$ cat src/rtl/menu_controller.sv
// menu_controller: debounces the board push-buttons, moves the menu cursor
// and launches or tears down games for the menu renderer and game cores.
//
// Ports:
//   CLOCK_50     system clock (posedge)
//   reset_n      async active-low reset
//   btn_up       raw button, active-high, asynchronous
//   btn_down     raw button, active-high, asynchronous
//   btn_select   raw button, active-high, asynchronous
//   btn_back     raw button, active-high, asynchronous
//   game_over    level from the running game, honoured only in PLAY
//   m            menu visible (state MENU)
//   cursor       highlighted item, 0..NUM_ITEMS-1
//   game_id      launched game index, latched on select
//   game_start   one-cycle launch pulse
//   game_active  high in state PLAY
module menu_controller #(
    parameter int DEBOUNCE_CYCLES = 1000000,
    parameter int NUM_ITEMS       = 4,
    parameter int NUM_GAMES       = 2
) (
    input  logic       CLOCK_50,
    input  logic       reset_n,
    input  logic       btn_up,
    input  logic       btn_down,
    input  logic       btn_select,
    input  logic       btn_back,
    input  logic       game_over,
    output logic       m,
    output logic [1:0] cursor,
    output logic [1:0] game_id,
    output logic       game_start,
    output logic       game_active
);

    localparam int CW =
        (DEBOUNCE_CYCLES > 1) ? $clog2(DEBOUNCE_CYCLES) : 1;
    localparam logic [CW-1:0] CNT_MAX = CW'(DEBOUNCE_CYCLES - 1);
    localparam logic [1:0]    LAST    = 2'(NUM_ITEMS - 1);
    localparam logic [2:0]    GAMES   = 3'(NUM_GAMES);

    typedef enum logic [1:0] {
        MENU,
        LAUNCH,
        PLAY
    } state_t;

    // channel order: 0=up 1=down 2=select 3=back
    logic [3:0]    raw;
    logic [3:0]    sync1;
    logic [3:0]    sync2;
    logic [3:0]    stable;
    logic [3:0]    stable_prev;
    logic [3:0]    ev;
    logic [CW-1:0] cnt [4];

    assign raw = {btn_back, btn_select, btn_down, btn_up};

    always_ff @(posedge CLOCK_50 or negedge reset_n) begin
        if (!reset_n) begin
            sync1       <= '0;
            sync2       <= '0;
            stable      <= '0;
            stable_prev <= '0;
            ev          <= '0;
            for (int i = 0; i < 4; i++) begin
                cnt[i] <= '0;
            end
        end else begin
            sync1       <= raw;
            sync2       <= sync1;
            stable_prev <= stable;
            ev          <= stable & ~stable_prev;
            for (int i = 0; i < 4; i++) begin
                // a level must disagree with stable for
                // DEBOUNCE_CYCLES samples in a row to be accepted
                if (sync2[i] == stable[i]) begin
                    cnt[i] <= '0;
                end else if (cnt[i] == CNT_MAX) begin
                    stable[i] <= sync2[i];
                    cnt[i]    <= '0;
                end else begin
                    cnt[i] <= cnt[i] + 1'b1;
                end
            end
        end
    end

    logic ev_up;
    logic ev_down;
    logic ev_sel;
    logic ev_back;

    assign ev_up   = ev[0];
    assign ev_down = ev[1];
    assign ev_sel  = ev[2];
    assign ev_back = ev[3];

    state_t     state_q;
    state_t     state_d;
    logic [1:0] cursor_d;
    logic [1:0] game_id_d;
    logic       m_d;
    logic       start_d;
    logic       active_d;

    always_ff @(posedge CLOCK_50 or negedge reset_n) begin
        if (!reset_n) begin
            state_q     <= MENU;
            cursor      <= 2'd0;
            game_id     <= 2'd0;
            m           <= 1'b1;
            game_start  <= 1'b0;
            game_active <= 1'b0;
        end else begin
            state_q     <= state_d;
            cursor      <= cursor_d;
            game_id     <= game_id_d;
            m           <= m_d;
            game_start  <= start_d;
            game_active <= active_d;
        end
    end

    always_comb begin
        state_d   = state_q;
        cursor_d  = cursor;
        game_id_d = game_id;
        unique case (state_q)
            MENU: begin
                // select wins over any same-cycle cursor move
                if (ev_sel) begin
                    if ({1'b0, cursor} < GAMES) begin
                        game_id_d = cursor;
                        state_d   = LAUNCH;
                    end
                end else if (ev_up && !ev_down) begin
                    cursor_d = (cursor == 2'd0) ? LAST : cursor - 2'd1;
                end else if (ev_down && !ev_up) begin
                    cursor_d = (cursor == LAST) ? 2'd0 : cursor + 2'd1;
                end
            end
            LAUNCH: begin
                state_d = PLAY;
            end
            PLAY: begin
                if (ev_back || game_over) begin
                    state_d = MENU;
                end
            end
            default: begin
                state_d = MENU;
            end
        endcase
    end

    // outputs decode the next state so they move with the state
    always_comb begin
        m_d      = 1'b0;
        start_d  = 1'b0;
        active_d = 1'b0;
        unique case (state_d)
            MENU:    m_d      = 1'b1;
            LAUNCH:  start_d  = 1'b1;
            PLAY:    active_d = 1'b1;
            default: m_d      = 1'b1;
        endcase
    end

endmodule

$ cat config.mk
export PLATFORM = ihp-sg13g2
export DESIGN_NAME = menu_controller
export DESIGN_NICKNAME = d
export VERILOG_FILES = /design/src/rtl/menu_controller.sv
export SDC_FILE = /design/constraint.sdc
export NUM_CORES = 1
export LEC_CHECK = 0
export BUFFER_PORTS_ARGS = -buffer_cell sg13g2_buf_4
export CORE_AREA = 18 18 123 178
export CTS_CLUSTER_SIZE = 7
export DETAILED_ROUTE_END_ITERATION = 16
export DIE_AREA = 0 0 141 196
export MAX_ROUTING_LAYER = Metal4
export PLACE_DENSITY = 0.76
export SLEW_MARGIN = 40
export SYNTH_ARGS = -nofsm -noshare
export SYNTH_HDL_FRONTEND = slang
export SYNTH_SLANG_ARGS = --single-unit
$ cat constraint.sdc
create_clock -name CLOCK_50 -period 1.15 [get_ports CLOCK_50]
set_input_delay 0.115 -clock CLOCK_50 [delete_from_list [all_inputs] [get_ports CLOCK_50]]
set_output_delay 0.115 -clock CLOCK_50 [all_outputs]
set_load 0.005 [all_outputs]
==> impl_metrics.env, run 1 <==
export IMPL_rsz0062_at_grt="yes"
export IMPL_hold_class="in -> async"
export IMPL_cts_tree="done"
export IMPL_slew_headroom=0.843
export IMPL_yosys_area_top_type_share=0.602
export IMPL_start_util=0.524
export IMPL_setup_violations=0
export IMPL_period_share=0.966
export IMPL_dieArea_um2=27600
export IMPL_clock_sinks=107
export IMPL_grt_busiest_layer="Metal2"
export IMPL_fmax_ghz=0.900
export IMPL_core_area_um2=16600
export IMPL_yosys_most_used_dff="dfrbpq_1"
export IMPL_postRouteAntennaNets=0
export IMPL_netlist_area_um2=8710
export IMPL_die_w_um=141
export IMPL_root_buffer="buf_8"
export IMPL_maxCapViolations=0
export IMPL_vias_per_cell=5.85
export IMPL_synth_seq_cells=107
export IMPL_p_leak_nw=453
export IMPL_synth_nets=458
export IMPL_antenna_cells=0
export IMPL_cts_made_buffers=17
export IMPL_cp_arrival_ns=1.29
export IMPL_grt_metal4_usage=0
export IMPL_grt_pass1_vias=3308
export IMPL_hold_viol_final=0
export IMPL_reg2reg_depth=6
export IMPL_status="finished with violations"
export IMPL_antenna_found_initial=0
export IMPL_hpwl_um=8430
export IMPL_cts_clk_slew_worst_paths_ns=0.03
export IMPL_post_synth_top_area_cell="dfrbpq_1"
export IMPL_total_power_w=0.00839
export IMPL_cp_end_kind="flip-flop"
export IMPL_cp_required_ns=1.33
export IMPL_violations="max-fanout violations"
export IMPL_multi_input_area_um2=3360
export IMPL_portBuffers=13
export IMPL_tns_ns=0
export IMPL_critPathMaxFanout=5
export IMPL_gr_total_overflow=0
export IMPL_totalWireLength_um=11700
export IMPL_area_growth_pct=20.5
export IMPL_ys_warn_count=1
export IMPL_final_max_slew_viol_count=0
export IMPL_ys_seq_area_frac=0.602
export IMPL_p_per_area_nw_per_um2=799
export IMPL_fin_skew_ns=0.00547
export IMPL_dr_pass1_iters=4
export IMPL_metal2_usage=0.173
export IMPL_place_congestion=0.566
export IMPL_tightest_slew_ns=0.393
export IMPL_wl_per_cell_um=20.9
export IMPL_track_usage=0.0853
export IMPL_drt_initial_drc_count=156
export IMPL_layout_drive_gt1_share=0.155
export IMPL_drc=0
export IMPL_crit_type="reg -> reg"
export IMPL_syn_inst=451
export IMPL_clk_path_buf_depth=2
export IMPL_avgSynthCellArea_um2=19.3
export IMPL_via_count=3289
export IMPL_clk_latency_ns=0.30
export IMPL_hold_ws_ns=0.0521
export IMPL_ys_top_cells_by_count="107 x dfrbpq_1, 91 x nor2_1, 43 x xnor2_1"
export IMPL_synth_area_leaders="dfrbpq_1 60%, nor2_1 7.6%, xnor2_1 7.2%"
export IMPL_grt_start_max_net_pins=17
export IMPL_yosysMostFrequentCell="dfrbpq_1"
export IMPL_layout_nets=566
export IMPL_n_fill_cell=782
export IMPL_cts_htree_levels=4
export IMPL_cp_start_kind="flip-flop"
export IMPL_vdd_drop_max_mv=12.2
export IMPL_synth_cell_types=26
export IMPL_std_cell_rows=42
export IMPL_die_y_um=196
export IMPL_io_pins=14
export IMPL_well_tap_count=0
export IMPL_drv_fanout=1
export IMPL_layout_min_cycle_time_ns=1.11
export IMPL_grt_pass1_wl_um=19500
export IMPL_metal3_usage=0.0836
export IMPL_regArea_um2=5250
sequential cells by signal, indices dropped and copies added, names as in the netlist:
signal / count
ev: 4
stable: 4
state_q: 1
m: 1
sync1: 4
stable_prev: 4
sync2: 4
game_active: 1
cnt: 80
game_id: 2
cursor: 2
cell families (layout without fill, tap and decap cells):
group           after synthesis  after routing  share of synthesized area
mux                           5              5                     0.0104
compound gates                2              2                    0.00229
flops                       107            107                      0.602
xor+xnor                     83             83                      0.138
simple gates                219            219                      0.219
buf+inv                      35            146                     0.0277
placed cells by master, fill, tap and decap left out, drive strengths merged, types with 2 or more instances in the layout:
cell type and instances:
and2 8, nor2 95, dfrbpq 107, nand4 24, nand3 20, buf 118
nor4 18, nor2b 6, inv 24, dlygate4sd3 4, nand2b 6, nand2 28
nor3 7, and4 2, mux2 5, xor2 40, xnor2 43, nand3b 2
final timing paths:
check                          start  slack [ns]     endpoint
setup / recovery             cnt[41]        0.04      cnt[58]
hold / removal               reset_n        0.05      cnt[75]
setup reg to reg             cnt[41]        0.04      cnt[58]
hold reg to reg             sync1[2]        0.19     sync2[2]
max in group asynchronous    reset_n        0.70      cnt[13]
min in group CLOCK_50      game_over        0.05  game_active
final cells by class:
| cell class | instances | area share |
|---|---|---|
| clock buffer | 17 | 0.0714 |
| clock inverter | 5 | 0.00259 |
| inverter | 19 | 0.00985 |
| multi-input combinational | 309 | 0.320 |
| sequential | 107 | 0.500 |
| timing repair buffer | 105 | 0.0954 |
where the power goes:
part / switching (W) / internal [W]
Combinational: 0.000110 / 0.0000711
Sequential: 0.0000148 / 0.00508
Clock: 0.00102 / 0.00209
Total: 0.00114 / 0.00724
repair_timing:
action / 4_1_cts / 5_1_grt
gates resized for setup: 1 / 36
hold buffers: 4 / 0
endpoints found under the hold margin: 4 / 0
endpoints found under the setup margin: 19 / 44
setup buffers: 7 / 10
pin swaps: 7 / 19
worst max-delay path, cell delays in order, from the launching register on:
cell	delay, ns
dfrbpq_1	0.18
nand4_1	0.18
nor4_2	0.13
buf_2	0.14
nand4_1	0.16
xor2_1	0.15
nor2_2	0.05
metal layers:
layer / part of all wire / routed length [um]
Metal3: 0.36 / 4240
Metal4: 0.023 / 274
Metal2: 0.62 / 7220
Metal5: 0 / 0
per-stage QoR:
stage / instances / util / instance area (um2) / setup WS (ns)
2_1_floorplan: 451 / - / 8710 / 0.00348
3_3_place_gp: 519 / 0.561 / 9320 / -0.0769
3_5_place_dp: 519 / 0.561 / 9320 / -0.165
4_1_cts: 552 / 0.616 / 10200 / -0.00735
5_1_grt: 562 / 0.632 / 10500 / -0.0427
6_report: 562 / 0.632 / 10500 / 0.0394
(Power assumes the default switching activity.)
==> run 2, diff against run 1 <==
--- a/config.mk
+++ b/config.mk
@@ -6,12 +6,14 @@
 export NUM_CORES = 1
 export LEC_CHECK = 0
 export BUFFER_PORTS_ARGS = -buffer_cell sg13g2_buf_4
-export CORE_AREA = 18 18 123 178
+export CELL_PAD_IN_SITES_DETAIL_PLACEMENT = 0
+export CELL_PAD_IN_SITES_GLOBAL_PLACEMENT = 1
+export CORE_AREA = 18 18 133 193
 export CTS_CLUSTER_SIZE = 7
 export DETAILED_ROUTE_END_ITERATION = 16
-export DIE_AREA = 0 0 141 196
+export DIE_AREA = 0 0 151 211
 export MAX_ROUTING_LAYER = Metal4
-export PLACE_DENSITY = 0.76
+export PLACE_DENSITY_LB_ADDON = 0.1
 export SLEW_MARGIN = 40
 export SYNTH_ARGS = -nofsm -noshare
 export SYNTH_HDL_FRONTEND = slang
==> run 2 against run 1 <==
Against the previous run: the flow finishes with violations (max-fanout violations, negative setup slack); sequential cell count unchanged; routed wire length increased by 1.4%; clock-buffer cell count unchanged; die area increased by 15%; global-route usage decreased by 1.1 points; critical path type unchanged; largest cell class unchanged; largest power group unchanged.
==> impl_metrics.env, run 2 (synthesis results as in run 1) <==
export IMPL_via_count=3215
export IMPL_fin_skew_ns=0.00547
export IMPL_cp_arrival_ns=1.33
export IMPL_place_congestion=0.572
export IMPL_layout_nets=579
export IMPL_n_fill_cell=1103
export IMPL_tightest_slew_ns=0.374
export IMPL_final_common_cell="dfrbpq_1"
export IMPL_largest_register="cnt"
export IMPL_clk_path_buf_depth=2
export IMPL_portBuffers=13
export IMPL_final_max_slew_viol_count=0
export IMPL_slew_headroom=0.851
export IMPL_grt_start_max_net_pins=17
export IMPL_period_share=1.01
export IMPL_dieArea_um2=31900
export IMPL_largest_register_ffs=80
export IMPL_critPathMaxFanout=4
export IMPL_postRouteAntennaNets=0
export IMPL_cts_tree="done"
export IMPL_core_area_um2=19900
export IMPL_antenna_cells=0
export IMPL_totalWireLength_um=11900
export IMPL_die_y_um=211
export IMPL_die_w_um=151
export IMPL_wl_per_cell_um=20.7
export IMPL_cts_htree_levels=4
export IMPL_pre_cts_slack_ns=-0.0174
export IMPL_cp_start_kind="flip-flop"
export IMPL_fmax_ghz=0.862
export IMPL_layout_min_cycle_time_ns=1.16
export IMPL_io_pins=14
export IMPL_layout_drive_gt1_share=0.162
export IMPL_violations="max-fanout violations, negative setup slack"
export IMPL_area_growth_pct=21.7
export IMPL_hold_viol_final=0
export IMPL_cts_clk_slew_worst_paths_ns=0.03
export IMPL_postPlaceCellArea_um2=9410
export IMPL_finalWorstSetupSlack_ns=-0.00969
export IMPL_grt_pass1_wl_um=19900
export IMPL_track_usage=0.0741
export IMPL_setup_violations=1
export IMPL_hold_ws_ns=0.0358
export IMPL_fin_util=0.531
export IMPL_cp_end_kind="flip-flop"
export IMPL_clock_sinks=107
export IMPL_cp_required_ns=1.32
export IMPL_rsz0062_at_grt="yes"
export IMPL_hold_class="in -> async"
export IMPL_drt_initial_drc_count=122
export IMPL_status="finished with violations"
export IMPL_rrSetupSlack_ns=-0.01
export IMPL_well_tap_count=0
export IMPL_drc=0
export IMPL_cts_made_buffers=17
export IMPL_grt_pass1_vias=3402
export IMPL_drv_fanout=1
export IMPL_mostFrequentLayoutCells="98 x dfrbpq_1, 86 x nor2_1, 75 x buf_1"
export IMPL_std_cell_rows=46
export IMPL_root_buffer="buf_8"
export IMPL_gr_total_overflow=0
export IMPL_final_cell_area_um2=10600
export IMPL_vias_per_cell=5.59
export IMPL_crit_type="reg -> reg"
export IMPL_maxCapViolations=0
export IMPL_p_per_area_nw_per_um2=794
export IMPL_clk_latency_ns=0.30
export IMPL_hpwl_um=8660
export IMPL_antenna_found_initial=0
export IMPL_start_util=0.437
export IMPL_p_leak_nw=644
export IMPL_dr_pass1_iters=4
export IMPL_total_power_w=0.00842
export IMPL_vdd_drop_max_mv=25.4
run 2: cell type report:
| cell class | count | area, um2 | area share |
|---|---|---|---|
| Sequential cell | 107 | 5260 | 0.496 |
| Timing Repair Buffer | 118 | 1100 | 0.104 |
| Clock inverter | 5 | 27.2 | 0.00257 |
| Inverter | 19 | 103 | 0.00976 |
| Clock buffer | 17 | 749 | 0.0707 |
| Multi-Input combinational cell | 309 | 3360 | 0.317 |
run 2: metal layers:
metal | track usage | routed length (um) | vias to the layer above
Metal2 | 0.136 | 7130 | 1389
Metal1 | - | - | 1816
Metal3 | 0.0843 | 4730 | 10
Metal4 | 0 | 43 | 0
Metal5 | - | 0 | -
run 2: worst max-delay path: stages (launching register included):
cell and delay (ns):
dfrbpq_2 0.19, nand4_1 0.14, or4_1 0.27, buf_1 0.10, nor4_2 0.15, xnor2_1 0.12
nor2_1 0.08
run 2: report_power, final:
part	switching [W]	internal, W	total [W]
clock network	0.00104	0.00209	0.00313
logic	0.000112	0.0000798	0.000192
registers	0.0000145	0.00508	0.00510
total	0.00116	0.00726	0.00842
run 2: what timing repair did:
action,4_1_cts,5_1_grt
gates cloned,0,0
setup buffers,2,19
gates resized for setup,1,37
endpoints found under the hold margin,4,0
endpoints found under the setup margin,12,46
hold buffers,4,0
pin swaps,4,31
run 2: worst paths after layout:
kind	cells after the start	end	startpoint
worst min-delay path	1	stable_prev[3]	reset_n
min in group CLOCK_50	4	game_active	game_over
worst min register to register	0	sync2[3]	sync1[3]
worst max register to register	6	cnt[79]	cnt[60]
worst max-delay path	6	cnt[79]	cnt[60]
max in group asynchronous	3	game_id[0]	reset_n
run 2: stage by stage:
step                      std cells  setup TNS (ns)
final                           575        -0.00969
after global routing            575          -0.806
after CTS                       556       -0.000988
after detailed placement        528         -0.0625
after global placement          528               0
after floorplan                 451               0
==> run 3, diff against run 2 <==
--- a/config.mk
+++ b/config.mk
@@ -14,6 +14,7 @@
 export DIE_AREA = 0 0 151 211
 export MAX_ROUTING_LAYER = Metal4
 export PLACE_DENSITY_LB_ADDON = 0.1
+export SETUP_SLACK_MARGIN = 0.4
 export SLEW_MARGIN = 40
 export SYNTH_ARGS = -nofsm -noshare
 export SYNTH_HDL_FRONTEND = slang
==> run 3 against run 2 <==
Against the previous run: the flow finishes with violations (max-fanout violations); non-clock buffer count increased by 67; combinational power increased by 21%; setup slack improved by 0.050 ns; clock power increased by 5%; die area unchanged; largest power group unchanged; power increased by 2.3%; clock-buffer cell count increased by 10; sequential share of layout area decreased by 4.0 points; final cell count increased by 13%; worst hold slack got worse by 0.0086 ns; first-iteration DRC count increased by 25%; largest cell class unchanged; register-to-register slack improved by 0.05 ns.
==> impl_metrics.env, run 3 (synthesis results as in run 1) <==
export IMPL_rrSetupSlack_ns=0.04
export IMPL_vdd_drop_max_mv=7.86
export IMPL_hold_class="in -> async"
export IMPL_p_leak_nw=592
export IMPL_maxCapViolations=0
export IMPL_wl_metal4_um=147
export IMPL_largest_register_ffs=80
export IMPL_die_w_um=151
export IMPL_layout_drive_gt1_share=0.291
export IMPL_dr_pass1_iters=4
export IMPL_drt_initial_drc_count=152
export IMPL_clock_sinks=107
export IMPL_multi_input_area_um2=3540
export IMPL_pre_cts_slack_ns=-0.0129
export IMPL_die_y_um=211
export IMPL_track_usage=0.0839
export IMPL_tightest_slew_ns=0.256
export IMPL_clk_path_buf_depth=2
export IMPL_io_pins=14
export IMPL_final_common_cell="buf_1"
export IMPL_cts_tree="done"
export IMPL_reg2reg_depth=7
export IMPL_layout_nets=646
export IMPL_cp_start_kind="flip-flop"
export IMPL_cts_clk_slew_worst_paths_ns=0.03
export IMPL_core_area_um2=19900
export IMPL_portBuffers=13
export IMPL_hold_viol_final=0
export IMPL_slew_headroom=0.898
export IMPL_std_cell_rows=46
export IMPL_status="finished with violations"
export IMPL_drc=0
export IMPL_violations="max-fanout violations"
export IMPL_gr_total_overflow=0
export IMPL_critPathMaxFanout=6
export IMPL_vias_per_cell=5.42
export IMPL_regToRegEndpoint="cnt[19]"
export IMPL_root_buffer="buf_8"
export IMPL_finalWorstSetupSlack_ns=0.0402
export IMPL_regArea_um2=5300
export IMPL_antenna_cells=0
export IMPL_antenna_found_initial=0
export IMPL_layout_min_cycle_time_ns=1.11
export IMPL_place_congestion=0.560
export IMPL_wl_per_cell_um=21.2
export IMPL_n_fill_cell=1069
export IMPL_crit_type="reg -> reg"
export IMPL_fin_skew_ns=0.00465
export IMPL_final_max_slew_viol_count=0
export IMPL_largest_register="cnt"
export IMPL_fmax_ghz=0.901
export IMPL_reg2reg_from="cnt[0]"
export IMPL_drv_fanout=1
export IMPL_postRouteAntennaNets=0
export IMPL_cts_htree_levels=4
export IMPL_crit_end="cnt[19]"
export IMPL_cts_made_buffers=17
export IMPL_crit_path_start="cnt[0]"
export IMPL_area_growth_pct=33.5
export IMPL_setup_violations=0
export IMPL_totalWireLength_um=13800
export IMPL_hpwl_um=8810
export IMPL_start_util=0.437
export IMPL_grt_pass1_vias=3687
export IMPL_via_count=3534
export IMPL_p_per_area_nw_per_um2=740
export IMPL_dr_wl_metal3_um=4810
export IMPL_rsz0062_at_grt="yes"
export IMPL_well_tap_count=0
export IMPL_metal2Wirelength_um=8870
export IMPL_grt_pass1_wl_um=22500
export IMPL_cp_end_kind="flip-flop"
export IMPL_mostFrequentLayoutCells="117 x buf_1, 74 x dfrbpq_1, 64 x nor2_1"
export IMPL_cp_arrival_ns=1.28
export IMPL_cp_required_ns=1.32
export IMPL_clk_latency_ns=0.30
export IMPL_period_share=0.965
export IMPL_grt_start_max_net_pins=17
export IMPL_tns_ns=0
export IMPL_dieArea_um2=31900
run 3: where the power goes:
part,internal [W],switching (W),total [W]
registers,0.00509,0.0000146,0.00510
logic,0.000107,0.000125,0.000232
clock network,0.00219,0.00108,0.00328
run 3: final cells by class:
cell class | count | share of cell area
multi-input cells | 309 | 0.304
clock inverters | 5 | 0.00234
inverters | 19 | 0.00905
flip-flops and latches | 107 | 0.456
clock buffers | 27 | 0.0707
repair buffers | 185 | 0.158
run 3: how the worst min path moves through the flow:
stage / endpoint / slack [ns] / cells after the start
floorplan: sync1[0] / 0.15 / 0
CTS: cnt[34] / 0.009 / 1
detailed placement: sync2[3] / 0.18 / 0
finish: cnt[39] / 0.03 / 1
global route: cnt[39] / 0.007 / 1
global placement: sync2[3] / 0.18 / 0
run 3: through the flow:
stage / utilization / cells / hold WS [ns] / cell area (um2) / total power (W)
2_1_floorplan: - / 451 / 0.147 / 8850 / 0.00521
3_3_place_gp: 0.476 / 522 / 0.184 / 9490 / 0.00531
3_5_place_dp: 0.476 / 522 / 0.184 / 9490 / 0.00532
4_1_cts: 0.558 / 625 / 0.00931 / 11100 / 0.00866
5_1_grt: 0.583 / 652 / 0.00699 / 11600 / 0.00884
6_report: 0.583 / 652 / 0.0272 / 11600 / 0.00861
run 3: timing repair:
item                                    4_1_cts  5_1_grt
pin swaps                                    44       39
hold endpoints to repair                      4        1
hold buffers                                  4        1
gates resized for setup                      65       62
endpoints found under the setup margin       86       92
setup buffers                                67       26
run 3: metal layers:
metal	vias up	global-route usage	share of wire
Metal2	1536	0.169	0.64
Metal5	-	-	0
Metal3	32	0.0831	0.35
Metal1	1966	-	-
Metal4	0	0	0.011
run 3: critical path, cell delays in order, from the launching register on:
cell and delay, ns:
dfrbpq_2 0.18, nand4_1 0.17, buf_1 0.11, nor4_2 0.08
buf_2 0.13, nand4_1 0.13, xnor2_1 0.12, nor2_1 0.05
